### config.mk
export PLATFORM = asap7
export DESIGN_NAME = spi_rx_deserializer
export DESIGN_NICKNAME = d
export VERILOG_FILES = /design/src/rtl/spi_pkg.sv /design/src/rtl/spi_sync_edge.sv /design/src/rtl/spi_rx_deserializer.sv
export SDC_FILE = /design/constraint.sdc
export NUM_CORES = 1
export LEC_CHECK = 0
export ABC_AREA = 1
export BUFFER_PORTS_ARGS = -buffer_cell BUFx4_ASAP7_75t_R
export CAP_MARGIN = 30
export CORE_ASPECT_RATIO = 0.6
export CORE_MARGIN = 1.5
export CORE_UTILIZATION = 55
export CORNER = BC
export CTS_CLUSTER_DIAMETER = 15
export DETAILED_ROUTE_END_ITERATION = 16
export PLACE_DENSITY = 0.85
export SYNTH_ARGS = -nofsm -noshare
export SYNTH_HDL_FRONTEND = slang
export SYNTH_SLANG_ARGS = --single-unit
### constraint.sdc
# times in ps, capacitances in fF
create_clock -name clk -period 220 [get_ports clk]
set_input_delay 44 -clock clk [delete_from_list [all_inputs] [get_ports clk]]
set_output_delay 44 -clock clk [all_outputs]
set_load 5 [all_outputs]
### src/rtl/spi_pkg.sv
// ---------------------------------------------------------------------------
// spi_pkg
// Shared types and constants for the SPI slave receive path.
//   SPI_DATA_W      : default frame length in bits
//   spi_rx_state_t  : receive FSM state encoding
//   spi_cnt_w()     : width of a bit counter that spans 0..w-1
// ---------------------------------------------------------------------------
package spi_pkg;

  localparam int SPI_DATA_W = 16;

  typedef enum logic {
    RX_IDLE,
    RX_SHIFT
  } spi_rx_state_t;

  // Bit counter width for a w-bit frame; never narrower than one bit.
  function automatic int spi_cnt_w(input int w);
    return (w > 2) ? $clog2(w) : 1;
  endfunction

endpackage

### src/rtl/spi_sync_edge.sv
// ---------------------------------------------------------------------------
// spi_sync_edge
// Brings one asynchronous SPI pin into the clk domain and flags its edges.
// Ports:
//   clk   : system clock
//   rst   : synchronous active-high reset (chain loads RST_VAL)
//   d     : asynchronous pin
//   q     : synchronized level, aligned with rise/fall
//   rise  : one-clk pulse, q went 0->1 this cycle
//   fall  : one-clk pulse, q went 1->0 this cycle
// q, rise and fall are all registered, so a consumer sampling a data pin's q
// in the cycle rise is high sees that pin as it was at the same instant.
// ---------------------------------------------------------------------------
module spi_sync_edge #(
  parameter int   STAGES  = 2,
  parameter logic RST_VAL = 1'b0
) (
  input  logic clk,
  input  logic rst,
  input  logic d,
  output logic q,
  output logic rise,
  output logic fall
);

  logic [STAGES-1:0] sync_q;
  logic              last_q;
  logic              rise_q;
  logic              fall_q;

  generate
    for (genvar gi = 0; gi < STAGES; gi++) begin : g_sync
      if (gi == 0) begin : g_first
        always_ff @(posedge clk) begin
          if (rst) sync_q[gi] <= RST_VAL;
          else     sync_q[gi] <= d;
        end
      end else begin : g_rest
        always_ff @(posedge clk) begin
          if (rst) sync_q[gi] <= RST_VAL;
          else     sync_q[gi] <= sync_q[gi-1];
        end
      end
    end
  endgenerate

  // The extra flop holds the previous synchronized level; edge flags are
  // registered alongside it so every output changes on the same clk edge.
  always_ff @(posedge clk) begin
    if (rst) begin
      last_q <= RST_VAL;
      rise_q <= 1'b0;
      fall_q <= 1'b0;
    end else begin
      last_q <= sync_q[STAGES-1];
      rise_q <= sync_q[STAGES-1] & ~last_q;
      fall_q <= ~sync_q[STAGES-1] & last_q;
    end
  end

  assign q    = last_q;
  assign rise = rise_q;
  assign fall = fall_q;

endmodule

### src/rtl/spi_rx_deserializer.sv
// ---------------------------------------------------------------------------
// spi_rx_deserializer
// SPI slave (CPOL=0/CPHA=0) receive path, fully in the clk domain.
// MOSI is sampled MSB first on synchronized SCLK rising edges while CS_n is
// low; each DATA_W-bit word is handed over with a valid/ack handshake.
// Ports:
//   clk, rst   : system clock (>= 4x SCLK), synchronous active-high reset
//   spi_sclk   : SPI clock pin (async)
//   spi_cs_n   : chip select pin, active low (async)
//   spi_mosi   : serial data pin (async)
//   rx_data    : last complete word
//   rx_valid   : rx_data holds an unread word
//   rx_ack     : consumer has read rx_data
//   busy       : frame in progress (SHIFT with at least one bit received)
//   rx_overrun : only with SPI_RX_OVERRUN_EN; sticky, set when a word
//                completes while the previous one is still unread
// Build option: define SPI_RX_OVERRUN_EN to keep unread words and flag
// overruns instead of overwriting rx_data.
// ---------------------------------------------------------------------------
module spi_rx_deserializer
  import spi_pkg::*;
#(
  parameter int DATA_W      = SPI_DATA_W,
  parameter int SYNC_STAGES = 2
) (
  input  logic              clk,
  input  logic              rst,
  input  logic              spi_sclk,
  input  logic              spi_cs_n,
  input  logic              spi_mosi,
  output logic [DATA_W-1:0] rx_data,
  output logic              rx_valid,
  input  logic              rx_ack,
  output logic              busy
`ifdef SPI_RX_OVERRUN_EN
  ,
  output logic              rx_overrun
`endif
);

  localparam int CNT_W = spi_cnt_w(DATA_W);
  localparam logic [CNT_W-1:0] CNT_LAST = CNT_W'(DATA_W - 1);

  logic sclk_q, sclk_rise, sclk_fall_unused;
  logic cs_n_q, cs_rise_unused, cs_fall_unused;
  logic mosi_q, mosi_rise_unused, mosi_fall_unused;

  spi_sync_edge #(.STAGES(SYNC_STAGES), .RST_VAL(1'b0)) u_sync_sclk (
    .clk (clk), .rst (rst), .d (spi_sclk),
    .q (sclk_q), .rise (sclk_rise), .fall (sclk_fall_unused)
  );

  spi_sync_edge #(.STAGES(SYNC_STAGES), .RST_VAL(1'b1)) u_sync_cs (
    .clk (clk), .rst (rst), .d (spi_cs_n),
    .q (cs_n_q), .rise (cs_rise_unused), .fall (cs_fall_unused)
  );

  spi_sync_edge #(.STAGES(SYNC_STAGES), .RST_VAL(1'b0)) u_sync_mosi (
    .clk (clk), .rst (rst), .d (spi_mosi),
    .q (mosi_q), .rise (mosi_rise_unused), .fall (mosi_fall_unused)
  );

  logic sclk_level_unused;
  assign sclk_level_unused = sclk_q;

  spi_rx_state_t     state_q;
  logic [CNT_W-1:0]  cnt_q;
  logic [DATA_W-1:0] shift_q;
  logic [DATA_W-1:0] shift_d;
  logic [DATA_W-1:0] rx_data_q;
  logic              rx_valid_q;
`ifdef SPI_RX_OVERRUN_EN
  logic              rx_overrun_q;
`endif

  assign shift_d = {shift_q[DATA_W-2:0], mosi_q};

  always_ff @(posedge clk) begin
    if (rst) begin
      state_q      <= RX_IDLE;
      cnt_q        <= '0;
      shift_q      <= '0;
      rx_data_q    <= '0;
      rx_valid_q   <= 1'b0;
`ifdef SPI_RX_OVERRUN_EN
      rx_overrun_q <= 1'b0;
`endif
    end else begin
      // Ack is handled first so that a completion later in this block wins.
      if (rx_ack) begin
        rx_valid_q   <= 1'b0;
`ifdef SPI_RX_OVERRUN_EN
        rx_overrun_q <= 1'b0;
`endif
      end

      case (state_q)
        RX_IDLE: begin
          if (!cs_n_q) begin
            state_q <= RX_SHIFT;
            cnt_q   <= '0;
          end
        end

        RX_SHIFT: begin
          // CS release takes priority: a coincident SCLK edge is dropped
          // along with any partial word.
          if (cs_n_q) begin
            state_q <= RX_IDLE;
            cnt_q   <= '0;
          end else if (sclk_rise) begin
            shift_q <= shift_d;
            if (cnt_q == CNT_LAST) begin
              cnt_q <= '0;
`ifdef SPI_RX_OVERRUN_EN
              if (rx_valid_q && !rx_ack) begin
                rx_overrun_q <= 1'b1;
              end else begin
                rx_data_q  <= shift_d;
                rx_valid_q <= 1'b1;
              end
`else
              rx_data_q  <= shift_d;
              rx_valid_q <= 1'b1;
`endif
            end else begin
              cnt_q <= cnt_q + 1'b1;
            end
          end
        end

        default: begin
          state_q <= RX_IDLE;
          cnt_q   <= '0;
        end
      endcase
    end
  end

  assign rx_data  = rx_data_q;
  assign rx_valid = rx_valid_q;
  assign busy     = (state_q == RX_SHIFT) && (cnt_q != '0);
`ifdef SPI_RX_OVERRUN_EN
  assign rx_overrun = rx_overrun_q;
`endif

endmodule

==> flow_summary_export.csv <==
group,metric,value,unit
cells_and_area,area_growth,10.8,%
power,pwr-share-seq,66.2,%
timing,fmax,4960,MHz
floorplan,start_util,57.8,%
logic_synthesis,yosysSeqAreaShare,46.7,%
status,status,"finished clean",
worst_setup_path,worstPathRequired,176,ps
worst_setup_path,critPathMaxStageDelay,60,ps
global_routing,grt_usage,4.94,%
place,post-place-ws,55.6,ps
global_routing,grt_first_pass_wirelength,692,um
timing,maxSlewViolCount,0,
global_routing,grt-ovfl-total,0,
drt,routed_wl,408,um
drt,highest_layer,"M5",
power,power_frac_clock,28.2,%
clock_network,clk_pin_slew,29,ps
logic_synthesis,synth-seq-cells,47,
power,internal-power,371,uW
worst_setup_path,cp-end-kind,"output pin",
clock_network,numCtsBuffers,5,
power,p_leak,0.0190,uW
cells_and_area,drive_gt1_share,22.5,%
logic_synthesis,yosysTopAreaCell,"DFFHQNx1",
logic_synthesis,avgSynthCellArea,0.142,um^2
drt,wl_m2,196,um
worst_setup_path,reg2reg_from,"state_q",
logic_synthesis,yosysTopAreaCellShare,46.7,%
cells_and_area,antenna_cells,0,
logic_synthesis,async_flop_share,0,%
power,cellPowerDensity,15100,nW/um^2
cells_and_area,nNetsFinal,237,
logic_synthesis,yosysUniqueCellTypes,23,
global_routing,grt_pass1_vias,1504,
drt,m3_length,169,um
drt,drc,0,
worst_setup_path,regToRegSetupSlack,52,ps
worst_setup_path,path_max_fanout,4,
timing,tns,0,ps
floorplan,fp.coreArea,50.7,um^2
timing,period_needed,202,ps
worst_setup_path,crit_path_start_kind,"flop",
timing,relSlewSlack,75.1,%
power,comb_power_share,5.6,%
drt,wire_per_inst,1.51,um
place,finalWeightedCongestion,0.503,
floorplan,die_w,12.4,um
logic_synthesis,synth-main-ff-cell,"DFFHQNx1",
timing,tightest_slew,79.5,ps
power,peakVddDrop,0.00482,V
clock_network,clk_latency,40,ps
timing,fin_worst_skew,3.57,ps
worst_setup_path,startpoint,"state_q",
floorplan,design.portCount,24,
timing,setup_ws,18.4,ps
drt,drtIter0Drc,55,
clock_network,cts_sinks,47,
floorplan,rows,20,
clock_network,cts-root-buf,"BUFx2",
timing,hold_violations,0,
worst_setup_path,worstPathCellList,"INVx3, OA21x2, BUFx4",
place,io_buffer_count,23,
floorplan,dieArea,108,um^2
worst_setup_path,worst_path_max_delay_cell,"DFFHQNx1",
clock_network,cts_tree,"built",
logic_synthesis,synthTopCellsByCount,"AOI21x1, DFFHQNx1, INVx1, OAI21x1, NOR2x1",
logic_synthesis,synthCells,206,
logic_synthesis,yosysMostFrequentCell,"AOI21x1",
clock_network,h-tree-depth,2,
drt,routed-via-count,1605,
drt,vias_per_cell,5.92,
logic_synthesis,yosysWarnings,1,
timing,period_share,91.6,%
power,p_switching,119,uW
worst_setup_path,arrival,158,ps
drt,m4_length,35,um
power,swShare,24.3,%
drt,first_pass_iters,2,
timing,rsz0062_at_grt,"no",
worst_hold_path,min-delay-start,"spi_mosi",
clock_network,cts_setup_buffers,0,
logic_synthesis,synth_nets,212,
floorplan,die_h,8.66,um
worst_setup_path,path_class,"reg -> out",
drt,ant_nets,0,
logic_synthesis,syn_area,29.4,um^2
global_routing,grt_max_degree,19,
clock_network,cts_resized,0,
place,hpwlAfterDp,320,um
timing,setup_viol,0,
run,max_cap_violations,0,
power,finalPower,490,uW
clock_network,clock_path_buffers,2,
worst_hold_path,hold_class,"in -> reg",
logic_synthesis,synthTopCellsByArea,"DFFHQNx1, AOI21x1, OAI21x1",
clock_network,postCtsHoldBufs,0,
==> area by class of cell <==
class	instances	area, um^2
multi-input combinational	110	12.5
tap	40	1.17
inverter	40	1.84
sequential	47	13.7
timing repair buffer	27	2.76
clock inverter	1	0.0729
fill	264	18.2
clock buffer	6	0.437
==> per-stage QoR <==
stage / std cells / hold slack [ps] / area [um^2] / util [%]
after floorplan: 206 / 30.4 / 29.3 / -
after global placement: 264 / 30.9 / 32.0 / 63.1
after detailed placement: 264 / 30.9 / 32.0 / 63.1
after CTS: 271 / 17.4 / 32.5 / 64.1
after global routing: 271 / 15.1 / 32.5 / 64.1
final: 271 / 17.7 / 32.5 / 64.1
==> kinds of logic (layout without fill, tap and decap cells) <==
kind of cell    count (synthesis)  after routing  synth area share, %
compound gates                 74             74                 29.2
buf+inv                        49             74                 10.6
flops                          47             47                 46.7
simple gates                   35             35                 13.0
xor+xnor                        1              1                0.546
==> worst max-delay path: cells and delay by family, from the launching register on <==
kind                   cells  cell delay, ps
AO/OA/AOI/OAI              1              18
flip-flops                 1              60
buffers and inverters      2              39
==> flip-flops by register name, summed over array words and instances, names as in the netlist <==
signal              count
state_q                 1
u_sync_sclk.q           1
u_sync_sclk.rise        1
u_sync_mosi.q           1
rx_data                16
rx_valid                1
cnt_q                   4
u_sync_sclk.sync_q      2
u_sync_cs.sync_q        2
u_sync_cs.q             1
u_sync_mosi.sync_q      2
shift_q                15
==> routing by layer <==
metal / vias to the layer above / track usage (%)
M7: - / 0
M6: 0 / 0
M5: 0 / 1.30
M4: 14 / 2.64
M3: 65 / 8.10
M2: 834 / 12.5
M1: 692 / -
==> worst paths after layout <==
path / end / depth (start not counted)
worst min register to register: u_sync_cs.q / 1
worst max-delay path: busy / 3
worst max register to register: shift_q[3] / 5
worst min-delay path: u_sync_mosi.sync_q[0] / 2
==> power by group through the flow <==
| stage | registers (uW) | logic [uW] | clock network, uW |
|---|---|---|---|
| global route | 325 | 29.1 | 149 |
| CTS | 324 | 27.9 | 141 |
| floorplan | 337 | 25.3 | 0 |
| detailed placement | 337 | 27.8 | 0 |
| global placement | 337 | 27.5 | 0 |
| finish | 324 | 27.6 | 138 |
==> cell usage in the layout (no fill, tap or decap), types with 4 or more instances in the layout <==
master    netlist  layout
AND2x2          4       4
BUFx4           0      23
INVx1          36      36
BUFx2           1       6
AOI21x1        51      51
OAI21x1        20      20
NAND2x1        10      10
NOR2x1         13      13
DFFHQNx1       47      47
No activity file was read; power rests on OpenSTA's default activity.
